### src/rtl/cpu_step_ctrl.sv
// -----------------------------------------------------------------------------
// cpu_step_ctrl
//   Board-level execution controller for the multi-cycle RISC-V CPU. Turns
//   bouncy push-buttons into a one-cycle CPU clock enable (single step or free
//   run) and a held CPU reset. Halts on a PC breakpoint and counts issued steps.
//
// Ports
//   clk          in   1      system clock, rising edge
//   rst          in   1      asynchronous active-high block reset
//   btn_step     in   1      raw single-step button (async, bouncy)
//   btn_run      in   1      raw run/stop toggle button (async, bouncy)
//   btn_cpu_rst  in   1      raw CPU-reset button (async, bouncy)
//   bp_en        in   1      breakpoint enable
//   bp_addr      in   32     breakpoint PC
//   pc_i         in   32     current CPU PC
//   cpu_ce       out  1      one-cycle CPU clock enable, registered
//   cpu_rst      out  1      CPU reset, registered
//   running      out  1      high while in RUN
//   halted_bp    out  1      high while in BREAK
//   step_cnt     out  CNT_W  cpu_ce pulses since the last CPU reset
//   ctrl_state   out  3      RESET=0 IDLE=1 STEP=2 RUN=3 BREAK=4
//
// There is no valid/ready handshake here: buttons are level inputs and cpu_ce
// is a fire-and-forget strobe that the CPU must act on in the cycle it is high.
// -----------------------------------------------------------------------------
module cpu_step_ctrl #(
    parameter int DB_CYCLES = 20,
    parameter int RUN_DIV   = 4,
    parameter int RST_HOLD  = 4,
    parameter int CNT_W     = 32
) (
    input  logic             clk,
    input  logic             rst,
    input  logic             btn_step,
    input  logic             btn_run,
    input  logic             btn_cpu_rst,
    input  logic             bp_en,
    input  logic [31:0]      bp_addr,
    input  logic [31:0]      pc_i,
    output logic             cpu_ce,
    output logic             cpu_rst,
    output logic             running,
    output logic             halted_bp,
    output logic [CNT_W-1:0] step_cnt,
    output logic [2:0]       ctrl_state
);

    typedef enum logic [2:0] {
        S_RESET = 3'd0,
        S_IDLE  = 3'd1,
        S_STEP  = 3'd2,
        S_RUN   = 3'd3,
        S_BREAK = 3'd4
    } state_t;

    localparam int DB_W   = (DB_CYCLES > 2) ? $clog2(DB_CYCLES) : 1;
    localparam int PH_W   = $clog2(RUN_DIV);
    localparam int HOLD_W = $clog2(RST_HOLD + 1);

    localparam logic [DB_W-1:0]   DB_LAST  = DB_W'(DB_CYCLES - 1);
    localparam logic [PH_W-1:0]   PH_LAST  = PH_W'(RUN_DIV - 1);
    localparam logic [HOLD_W-1:0] HOLD_VAL = HOLD_W'(RST_HOLD);

    // Button index: 0 = step, 1 = run, 2 = cpu reset
    logic [2:0]      w_btn_raw;
    logic [2:0]      r_sync1;
    logic [2:0]      r_sync2;
    logic [2:0]      r_db_lvl;
    logic [2:0]      r_db_lvl_d;
    logic [DB_W-1:0] r_db_cnt [3];
    logic [2:0]      w_press;

    assign w_btn_raw = {btn_cpu_rst, btn_run, btn_step};

    // Debounced level only moves after DB_CYCLES consecutive cycles of a
    // differing synchronised level; any agreeing cycle restarts the count.
    always_ff @(posedge clk or posedge rst) begin
        if (rst) begin
            r_sync1    <= '0;
            r_sync2    <= '0;
            r_db_lvl   <= '0;
            r_db_lvl_d <= '0;
            for (int i = 0; i < 3; i++) begin
                r_db_cnt[i] <= '0;
            end
        end else begin
            r_sync1    <= w_btn_raw;
            r_sync2    <= r_sync1;
            r_db_lvl_d <= r_db_lvl;
            for (int i = 0; i < 3; i++) begin
                if (r_sync2[i] != r_db_lvl[i]) begin
                    if (r_db_cnt[i] == DB_LAST) begin
                        r_db_lvl[i] <= r_sync2[i];
                        r_db_cnt[i] <= '0;
                    end else begin
                        r_db_cnt[i] <= r_db_cnt[i] + 1'b1;
                    end
                end else begin
                    r_db_cnt[i] <= '0;
                end
            end
        end
    end

    // One-cycle pulse on the debounced rising edge only
    assign w_press = r_db_lvl & ~r_db_lvl_d;

    state_t            r_state;
    state_t            w_state_nxt;
    logic [PH_W-1:0]   r_phase;
    logic [PH_W-1:0]   w_phase_nxt;
    logic [PH_W-1:0]   w_phase_inc;
    logic [HOLD_W-1:0] r_hold;
    logic [HOLD_W-1:0] w_hold_nxt;
    logic              r_bp_mask;
    logic              w_mask_nxt;
    logic              r_cpu_ce;
    logic              w_ce_nxt;
    logic              r_cpu_rst;
    logic              w_rst_nxt;
    logic              w_cnt_clr;
    logic [CNT_W-1:0]  r_step_cnt;
    logic              w_pc_eq;
    logic              w_bp_hit;

    assign w_pc_eq     = (pc_i == bp_addr);
    assign w_bp_hit    = bp_en & w_pc_eq & ~r_bp_mask;
    assign w_phase_inc = (r_phase == PH_LAST) ? '0 : r_phase + 1'b1;

    // cpu_ce and cpu_rst are registered, so the decision for a pulse is made
    // in the cycle before it appears: the next state and its pulse are
    // resolved together, which lets a breakpoint swallow the pulse cleanly.
    always_comb begin
        w_state_nxt = r_state;
        w_phase_nxt = r_phase;
        w_hold_nxt  = r_hold;
        w_mask_nxt  = r_bp_mask & w_pc_eq;   // mask drops once the PC moves off
        w_ce_nxt    = 1'b0;
        w_rst_nxt   = 1'b0;
        w_cnt_clr   = 1'b0;

        if (w_press[2]) begin
            // CPU reset wins over everything, in every state
            w_state_nxt = S_RESET;
            w_hold_nxt  = HOLD_VAL;
            w_rst_nxt   = 1'b1;
            w_cnt_clr   = 1'b1;
        end else begin
            case (r_state)
                S_RESET: begin
                    if (r_hold > HOLD_W'(1)) begin
                        w_hold_nxt = r_hold - 1'b1;
                        w_rst_nxt  = 1'b1;
                    end else begin
                        w_state_nxt = S_IDLE;
                    end
                end
                S_IDLE: begin
                    if (w_press[1]) begin
                        w_phase_nxt = '0;
                        if (w_bp_hit) begin
                            w_state_nxt = S_BREAK;
                        end else begin
                            w_state_nxt = S_RUN;
                            w_ce_nxt    = 1'b1;
                        end
                    end else if (w_press[0]) begin
                        w_state_nxt = S_STEP;
                        w_ce_nxt    = 1'b1;
                    end
                end
                S_STEP: begin
                    w_state_nxt = S_IDLE;
                end
                S_RUN: begin
                    if (w_press[1]) begin
                        w_state_nxt = S_IDLE;
                    end else begin
                        w_phase_nxt = w_phase_inc;
                        if (w_phase_inc == '0) begin
                            if (w_bp_hit) begin
                                w_state_nxt = S_BREAK;
                            end else begin
                                w_ce_nxt = 1'b1;
                            end
                        end
                    end
                end
                S_BREAK: begin
                    if (w_press[1]) begin
                        // Resume: mask the breakpoint so we step off this PC
                        w_state_nxt = S_RUN;
                        w_phase_nxt = '0;
                        w_mask_nxt  = 1'b1;
                        w_ce_nxt    = 1'b1;
                    end else if (w_press[0]) begin
                        w_state_nxt = S_STEP;
                        w_ce_nxt    = 1'b1;
                    end
                end
                default: begin
                    w_state_nxt = S_RESET;
                    w_hold_nxt  = HOLD_VAL;
                    w_rst_nxt   = 1'b1;
                end
            endcase
        end
    end

    always_ff @(posedge clk or posedge rst) begin
        if (rst) begin
            r_state    <= S_RESET;
            r_phase    <= '0;
            r_hold     <= HOLD_VAL;
            r_bp_mask  <= 1'b0;
            r_cpu_ce   <= 1'b0;
            r_cpu_rst  <= 1'b1;
            r_step_cnt <= '0;
        end else begin
            r_state   <= w_state_nxt;
            r_phase   <= w_phase_nxt;
            r_hold    <= w_hold_nxt;
            r_bp_mask <= w_mask_nxt;
            r_cpu_ce  <= w_ce_nxt;
            r_cpu_rst <= w_rst_nxt;
            if (w_cnt_clr) begin
                r_step_cnt <= '0;
            end else if (w_ce_nxt) begin
                r_step_cnt <= r_step_cnt + 1'b1;
            end
        end
    end

    assign cpu_ce     = r_cpu_ce;
    assign cpu_rst    = r_cpu_rst;
    assign running    = (r_state == S_RUN);
    assign halted_bp  = (r_state == S_BREAK);
    assign step_cnt   = r_step_cnt;
    assign ctrl_state = r_state;

endmodule
### config.mk
export PLATFORM = ihp-sg13g2
export DESIGN_NAME = cpu_step_ctrl
export DESIGN_NICKNAME = d
export VERILOG_FILES = /design/src/rtl/cpu_step_ctrl.sv
export SDC_FILE = /design/constraint.sdc
export NUM_CORES = 1
export LEC_CHECK = 0
export BUFFER_PORTS_ARGS = -buffer_cell sg13g2_buf_2
export CORE_ASPECT_RATIO = 1.25
export CORE_MARGIN = 25
export CORE_UTILIZATION = 58
export CTS_BUF_LIST = sg13g2_buf_16
export CTS_CLUSTER_DIAMETER = 60
export DETAILED_ROUTE_END_ITERATION = 12
export GPL_ROUTABILITY_DRIVEN = 0
export PLACE_DENSITY = 0.95
export SLEW_MARGIN = 20
export SYNTH_ARGS = -nofsm -noshare
export SYNTH_HDL_FRONTEND = slang
export SYNTH_SLANG_ARGS = --single-unit
### constraint.sdc
create_clock -name clk -period 3 [get_ports clk]
set_clock_uncertainty 0.15 [all_clocks]
set_input_delay 0.15 -clock clk [delete_from_list [all_inputs] [get_ports clk]]
set_output_delay 0.15 -clock clk [all_outputs]
set_load 0.01 [all_outputs]
==> impl_metrics.json, run 1 <==
{
  "status": "complete, but fails checks",
  "violations": "max-fanout violations",
  "fin_nets": 625,
  "cts_buffers": 17,
  "cap_violations": 0,
  "layout-drive-gt1-share_pct": 24.0,
  "r2r_start": "r_db_lvl[1]",
  "synth_cell_types": 31,
  "maxSlewHeadroom_pct": 83.4,
  "slowest_stage": "nor4_2",
  "required_ns": 2.94,
  "syn_to_final_growth_pct": 25.1,
  "routedWlPerCell_um": 27.5,
  "cts_htree_levels": 4,
  "metal4_wirelength_um": 1060,
  "worstMarginPinSlew_ns": 0.416,
  "peakVddDrop_mv": 3.23,
  "clk_latency_ns": 0.21,
  "crit_chain": "nand2b_1, a21oi_1, nor4_2, nor4_2, or2_1, buf_1, buf_1, o21ai_1, a21oi_1",
  "grt_max_degree": 17,
  "wirelength_um": 15500,
  "hold_end": "r_sync2[2]",
  "metal3_length_um": 4790,
  "drcViolationCount": 0,
  "n_fill_cell": 476,
  "io_pins": 109,
  "arrival_ns": 2.06,
  "setup_ws_ns": 0.875,
  "p_total_mw": 2.48,
  "final_antenna_net_count": 0,
  "drtIter0Drc": 260,
  "leakagePower_nw": 262,
  "min_period_over_period_pct": 70.8,
  "drv_fanout": 1,
  "pre_cts_slack_ns": 0.776,
  "power.density_mw_per_mm2": 280,
  "ys.warnings.count": 1,
  "startpoint_type": "flip-flop",
  "holdPathStages": 0,
  "grt_pass1_wl_um": 23700,
  "reg2reg_slack_ns": 0.88,
  "syn_nets": 493,
  "dp_hpwl_um": 12300,
  "setup_tns_ns": 0,
  "taps": 0,
  "routed_via_density": 6.29,
  "cp_max_fo": 8,
  "rr_worst_depth": 9,
  "criticalPathCategory": "reg -> reg",
  "clock_sinks": 70,
  "syn_inst": 423,
  "hold_viol": 0,
  "synth.avg_cell_area_um2": 16.7,
  "min_path_type": "reg -> reg",
  "dieArea_mm2": 0.0258,
  "antenna_found_initial": 0,
  "fp.dieW_um": 149,
  "dr.pass1.iters": 5,
  "cpPeakStageDelay_ns": 0.39,
  "timing.rr.end": "step_cnt[2]",
  "path_clk_slew_ns": 0.02,
  "cts.root.buffer_cell": "buf_16",
  "vias": 3539,
  "io_buffers": 108,
  "die_y_um": 173,
  "cts.path.max_buffers": 2,
  "crit_path_end_kind": "flip-flop",
  "antenna_cells": 0,
  "num_rows": 32,
  "seq_area_frac_synth_pct": 48.5,
  "rsz0062_at_grt": "no",
  "grt.total_usage_pct": 8.30,
  "coreArea_mm2": 0.0118,
  "min-delay-start": "r_sync1[2]",
  "wl_metal2_um": 9580,
  "critical_path.top_delay_family": "simple AND/OR/NAND/NOR gates",
  "max_freq_mhz": 471,
  "grt_pass1_vias": 3306,
  "setup_viol": 0,
  "cts_tree": "built",
  "layout_min_cycle_time_ns": 2.12,
  "syn-cell-area_mm2": 0.00707,
  "path_buf_inv": 2,
  "initial_utilization_pct": 59.7,
  "ys_ff_latch": 70,
  "overflow": 0,
  "maxSlewViolCount": 0
}
logic make-up (layout without fill, tap and decap cells):
family          Yosys count  count (layout)  synth area share [%]
compound gates           76              76                  9.95
xor+xnor                 49              49                  10.1
buf+inv                  42             182                  5.13
flops                    70              70                  48.5
mux                       7               7                  1.80
simple gates            179             179                  24.6
layout make-up:
cell class	instances	area [um2]	area share [%]
clock inverter	10	54.4	0.615
sequential	70	3430	38.7
timing repair buffer	135	1200	13.6
clock buffer	17	771	8.71
inverter	20	111	1.25
multi-input combinational	311	3280	37.1
sequential cells by signal, indices dropped and copies added (netlist names):
signal and count:
cpu_ce 1, cpu_rst 1, ctrl_state 3, r_bp_mask 1, r_db_cnt 15, r_db_lvl 3
r_db_lvl_d 3, r_hold 3, r_phase 2, r_sync1 3, r_sync2 3, step_cnt 32
cells in the mapped netlist, drive strengths merged:
master   n  area share (%)
nand2b   5            0.64
xor2    32             6.6
nand3b   3            0.54
mux2     7             1.8
a21oi   32             4.1
inv     20             1.6
and2     9             1.2
nand3   16             2.1
nor2    43             4.5
nor3    14             1.9
and3     6             1.1
or3     13             2.3
nor4    16             3.5
buf     22             3.6
xnor2   17             3.5
dfrbpq  70              48
or2      4            0.51
a21o     3            0.54
nor2b    9             1.2
a22oi    2            0.31
nand4   12             1.8
nand2   25             2.6
o21ai   39             5.0
and4     4            0.82
worst reg2reg max path: stages (launching register included):
cell      delay (ns)
dfrbpq_1        0.22
nand2b_1        0.21
a21oi_1         0.13
nor4_2          0.07
nor4_2          0.39
or2_1           0.25
buf_1           0.19
buf_1           0.20
o21ai_1         0.12
a21oi_1         0.09
worst max-delay path by stage:
stage          slack, ns   startpoint  depth (start not counted)           to
5_1_grt             0.74  r_db_lvl[1]                          9  step_cnt[9]
6_report            0.88  r_db_lvl[1]                          9  step_cnt[2]
3_3_place_gp        0.88     pc_i[25]                         10  step_cnt[4]
2_1_floorplan       1.27          rst                          1       cpu_ce
3_5_place_dp        0.78     pc_i[25]                         10  step_cnt[2]
4_1_cts             0.90  r_db_lvl[1]                          9  step_cnt[2]
where the power goes:
part           total (mW)  internal (mW)  switching [mW]
sequential           1.23           1.23         0.00957
clock                1.14          0.825           0.319
combinational      0.0991         0.0512          0.0478
what timing repair did:
item | in CTS | in global routing
setup buffers | 0 | 0
hold buffers | 3 | 0
gates resized for setup | 0 | 0
hold endpoints to repair | 3 | 0
layer usage:
metal	vias to the layer above	part of all wire (%)	global-route usage, %
Metal1	1791	-	-
Metal2	1575	62	25.1
Metal3	169	31	9.36
Metal4	4	6.8	0.471
Metal5	-	0.35	0
cell usage in the layout, fill, tap and decap left out, drive strengths merged:
cell         count
nor4            16
nand2           25
xnor2           17
dfrbpq          70
nand3           16
inv             30
nand4           12
a22oi            2
and2             9
and3             6
o21ai           39
buf            149
a21o             3
or2              4
nand3b           3
xor2            32
nand2b           5
or3             13
a21oi           32
and4             4
nor3            14
dlygate4sd3      3
mux2             7
nor2            43
nor2b            9
per-stage QoR:
| step | hold slack (ns) | utilization (%) | area (um2) | cells |
|---|---|---|---|---|
| detailed placement | 0.0361 | 67.3 | 7980 | 533 |
| CTS | 0.0372 | 74.7 | 8850 | 563 |
| global route | 0.0309 | 74.7 | 8850 | 563 |
| finish | 0.0377 | 74.7 | 8850 | 563 |
| floorplan | 0.0322 | - | 7070 | 423 |
| global placement | 0.0344 | 67.3 | 7980 | 533 |
Note: power is estimated with default switching activity, not from simulation.
==> run 2, diff against run 1 <==
- CORE_UTILIZATION: 58 -> 54
- PLACE_DENSITY: 0.95 -> 0.93
- clock period: 3 -> 2.05 ns (I/O delays scaled with it)
==> impl_metrics.json, run 2 (same netlist as run 1, synthesis figures left out) <==
{
  "cp_max_fo": 8,
  "n_fill_cell": 553,
  "mostFrequentLayoutCell": "buf_2",
  "setup_tns_ns": 0,
  "layout-drive-gt1-share_pct": 24.2,
  "initial_utilization_pct": 55.7,
  "min_path_type": "reg -> reg",
  "crit_path_end": "step_cnt[25]",
  "reg2reg_slack_ns": 0.15,
  "criticalPathCategory": "reg -> reg",
  "leakagePower_nw": 313,
  "startpoint_type": "flip-flop",
  "io_buffers": 108,
  "drv_fanout": 1,
  "hold_viol": 0,
  "setup_viol": 0,
  "maxSlewHeadroom_pct": 89.6,
  "taps": 0,
  "clk_latency_ns": 0.21,
  "syn_to_final_growth_pct": 25.5,
  "routed_via_density": 6.41,
  "cts_buffers": 17,
  "rr_worst_depth": 9,
  "clock_sinks": 70,
  "drtIter0Drc": 286,
  "antenna_found_initial": 0,
  "power.density_mw_per_mm2": 409,
  "r2r_start": "ctrl_state[0]",
  "grt_max_degree": 17,
  "timing.rr.end": "step_cnt[25]",
  "path_clk_slew_ns": 0.02,
  "post_cts_resized": 0,
  "fin_nets": 628,
  "routedWlPerCell_um": 27.5,
  "grt_pass1_vias": 3379,
  "die_y_um": 178,
  "rsz0062_at_grt": "no",
  "dp_hpwl_um": 12100,
  "worstMarginPinSlew_ns": 0.261,
  "cts_tree": "built",
  "grt_pass1_wl_um": 24000,
  "maxSlewViolCount": 0,
  "violations": "max-fanout violations",
  "max_freq_mhz": 526,
  "min_period_over_period_pct": 92.8,
  "arrival_ns": 1.83,
  "fp.dieW_um": 152,
  "overflow": 0,
  "wirelength_um": 15600,
  "grt.total_usage_pct": 7.90,
  "required_ns": 1.98,
  "cap_violations": 0,
  "cts_htree_levels": 4,
  "dr.pass1.iters": 4,
  "crit_path_end_kind": "flip-flop",
  "antenna_cells": 0,
  "dieArea_mm2": 0.0271,
  "crit_start": "ctrl_state[0]",
  "final_antenna_net_count": 0,
  "largest_reg_flops": 32,
  "cts.path.max_buffers": 2,
  "cts_setup_buffers": 0,
  "vias": 3628,
  "coreArea_mm2": 0.0127,
  "hold_buffers": 3,
  "layout_min_cycle_time_ns": 1.90,
  "io_pins": 109,
  "drcViolationCount": 0,
  "status": "complete, but fails checks",
  "peakVddDrop_mv": 3.63,
  "fin_util_pct": 69.9,
  "final_cell_mix": "buf_2 (110), dfrbpq_1 (70), nor2_1 (42), o21ai_1 (39)",
  "num_rows": 33,
  "cts.root.buffer_cell": "buf_16"
}
[run 2: how the worst min path moves through the flow]
stage / startpoint / end / slack, ns / depth (start not counted)
after floorplan: btn_step / r_sync1[0] / -0.02 / 0
after global placement: r_sync1[2] / r_sync2[2] / 0.03 / 0
after detailed placement: r_sync1[1] / r_sync2[1] / 0.04 / 0
after CTS: r_sync1[1] / r_sync2[1] / 0.04 / 0
after global routing: r_sync1[2] / r_sync2[2] / 0.05 / 0
final: r_sync1[1] / r_sync2[1] / 0.04 / 0
[run 2: routing by layer]
metal   part of all wire (%)  up-vias  GRT usage, %  routed length, um
Metal1                     -     1795             -                  -
Metal2                    62     1681          24.5               9680
Metal5                     0        -             0                  0
Metal3                    33      152          9.08               5130
Metal4                   4.9        0        0.0508                768
[run 2: cell type report]
type	instances	area, um2	area share, %
Timing Repair Buffer	138	1230	13.8
Clock inverter	10	54.4	0.613
Sequential cell	70	3430	38.6
Multi-Input combinational cell	311	3280	37.0
Inverter	20	111	1.25
Clock buffer	17	771	8.69
[run 2: through the flow]
stage	setup WS, ns	total power [mW]	cell area [um2]	hold slack, ns	std cells
after CTS	0.171	3.64	8880	0.0367	566
after floorplan	0.369	1.89	7070	-0.0153	423
after global routing	0.0107	3.71	8880	0.0481	566
final	0.148	3.63	8880	0.0410	566
after global placement	0.233	1.95	8000	0.0338	536
after detailed placement	0.202	1.96	8000	0.0365	536
[run 2: worst max-delay path, cell delays in order, from the launching register on]
cell	delay, ns
dfrbpq_1	0.24
nor2b_1	0.23
a21oi_1	0.13
nor4_2	0.19
nor2_1	0.12
or2_1	0.21
buf_2	0.14
buf_2	0.12
or3_1	0.16
a21oi_1	0.08
[run 2: where the power goes]
group          internal [mW]  total [mW]  switching [mW]
combinational         0.0751       0.145          0.0698
clock                   1.21        1.68           0.471
sequential              1.79        1.81          0.0138
total                   3.08        3.63           0.554
==> run 3, diff against run 2 <==
--- a/config.mk
+++ b/config.mk
@@ -7,4 +7,5 @@
 export LEC_CHECK = 0
 export BUFFER_PORTS_ARGS = -buffer_cell sg13g2_buf_2
+export CAP_MARGIN = 20
 export CORE_ASPECT_RATIO = 1.25
 export CORE_MARGIN = 25
==> constraint.sdc (replaced) <==
create_clock -name clk -period 2.05 [get_ports clk]
set_clock_uncertainty 0.15 [all_clocks]
set_input_delay 0.3075 -clock clk [delete_from_list [all_inputs] [get_ports clk]]
set_output_delay 0.3075 -clock clk [all_outputs]
set_load 0.01 [all_outputs]
==> impl_metrics.json, run 3 (same netlist as run 1, synthesis figures left out) <==
{
  "status": "complete, but fails checks",
  "violations": "max-fanout violations",
  "coreArea_mm2": 0.0127,
  "overflow": 0,
  "grt_pass1_vias": 3325,
  "routed_via_density": 6.32,
  "p_total_mw": 3.63,
  "dr.pass1.iters": 4,
  "antenna_found_initial": 0,
  "n_fill_cell": 542,
  "setup_viol": 0,
  "register_area_mm2": 0.00343,
  "peakVddDrop_mv": 4.49,
  "cts_tree": "built",
  "crit_path_end_kind": "flip-flop",
  "arrival_ns": 1.82,
  "fin_nets": 627,
  "drcViolationCount": 0,
  "largest_reg_flops": 32,
  "maxSlewViolCount": 0,
  "grt_max_degree": 17,
  "grt.total_usage_pct": 7.90,
  "hold_buffers": 0,
  "io_buffers": 108,
  "final_cells": 565,
  "drv_fanout": 1,
  "cp_max_fo": 8,
  "hold_viol": 0,
  "num_rows": 33,
  "layout_min_cycle_time_ns": 1.88,
  "fp.dieW_um": 152,
  "mostFrequentLayoutCell": "buf_2",
  "wirelength_um": 15600,
  "syn_to_final_growth_pct": 25.3,
  "rsz0062_at_grt": "no",
  "die_y_um": 178,
  "path_clk_slew_ns": 0.02,
  "swShare_pct": 15.4,
  "clk_latency_ns": 0.22,
  "io_pins": 109,
  "cts_htree_levels": 4,
  "rr_worst_depth": 7,
  "post_cts_resized": 0,
  "fin_util_pct": 69.8,
  "place_area_mm2": 0.00804,
  "cts.root.buffer_cell": "buf_16",
  "min_path_type": "in -> reg",
  "taps": 0,
  "setup_tns_ns": 0,
  "cts.path.max_buffers": 2,
  "dp_cells": 538,
  "criticalPathCategory": "reg -> reg",
  "internal-power_mw": 3.07,
  "cap_violations": 0,
  "multi_input_area_mm2": 0.00328,
  "cts_setup_buffers": 0,
  "clock_sinks": 70,
  "vias": 3573,
  "worstMarginPinSlew_ns": 0.307,
  "switchingPower_mw": 0.558,
  "required_ns": 1.99,
  "pwr-share-comb_pct": 3.9,
  "leakagePower_nw": 315,
  "routedWlPerCell_um": 27.6,
  "antenna_cells": 0,
  "fin_area_mm2": 0.00886,
  "dieArea_mm2": 0.0271,
  "cts_buffers": 17,
  "final_antenna_net_count": 0,
  "layout-drive-gt1-share_pct": 24.8,
  "startpoint_type": "flip-flop",
  "grt_pass1_wl_um": 23600,
  "drtIter0Drc": 307,
  "power.density_mw_per_mm2": 410,
  "holdPathStages": 1,
  "min_period_over_period_pct": 91.7,
  "max_freq_mhz": 532,
  "dp_hpwl_um": 12200,
  "p_clk_share_pct": 46.4,
  "final_cell_mix": "buf_2 (112), dfrbpq_1 (70), nor2_1 (42), o21ai_1 (39)",
  "seq_power_share_pct": 49.8,
  "initial_utilization_pct": 55.7,
  "maxSlewHeadroom_pct": 87.8
}
[run 3: cell count changes in the layout (fill, tap and decap cells not counted)]
cell | previous run | this run
dlygate4sd3_1 | 3 | 0
buf_8 | 0 | 1
buf_2 | 110 | 112
buf_1 | 25 | 24
[run 3: area by class of cell]
class                      count  share of cell area [%]
clock inverter                10                   0.614
sequential                    70                    38.7
multi-input combinational    311                    37.0
clock buffer                  17                    8.70
inverter                      20                    1.25
timing repair buffer         137                    13.7
[run 3: power by group through the flow]
stage	Sequential, mW	Clock, mW	Combinational [mW]
6_report	1.81	1.68	0.141
5_1_grt	1.81	1.76	0.152
4_1_cts	1.81	1.70	0.140
3_5_place_dp	1.82	0	0.138
3_3_place_gp	1.82	0	0.132
2_1_floorplan	1.82	0	0.0704
[run 3: critical path, cell delays in order (launching register included)]
cell      delay, ns
dfrbpq_1       0.26
and4_1         0.30
and3_1         0.20
and4_1         0.21
buf_1          0.18
nand4_1        0.19
or3_1          0.19
a21oi_1        0.08
[run 3: through the flow]
step           setup slack (ns)  hold slack [ns]
2_1_floorplan             0.164           0.0336
3_3_place_gp              0.174           0.0345
3_5_place_dp             0.0468           0.0342
4_1_cts                   0.182           0.0170
5_1_grt                  0.0200          0.00632
6_report                  0.171           0.0251
[run 3: routing by layer]
metal	vias up	routed length (um)	track usage [%]
Metal5	-	2	0
Metal4	2	788	0.0846
Metal3	148	5170	9.30
Metal2	1632	9640	24.2
Metal1	1791	-	-
[run 3: path summary, 6_finish.rpt]
kind                        startpoint            to  slack [ns]
max                        step_cnt[1]  step_cnt[31]        0.17
min                        btn_cpu_rst    r_sync1[2]        0.03
max reg2reg                step_cnt[1]  step_cnt[31]        0.17
min reg2reg                 r_sync1[1]    r_sync2[1]        0.04
max in group asynchronous          rst  step_cnt[10]        0.96
min in group asynchronous          rst  step_cnt[23]        0.29
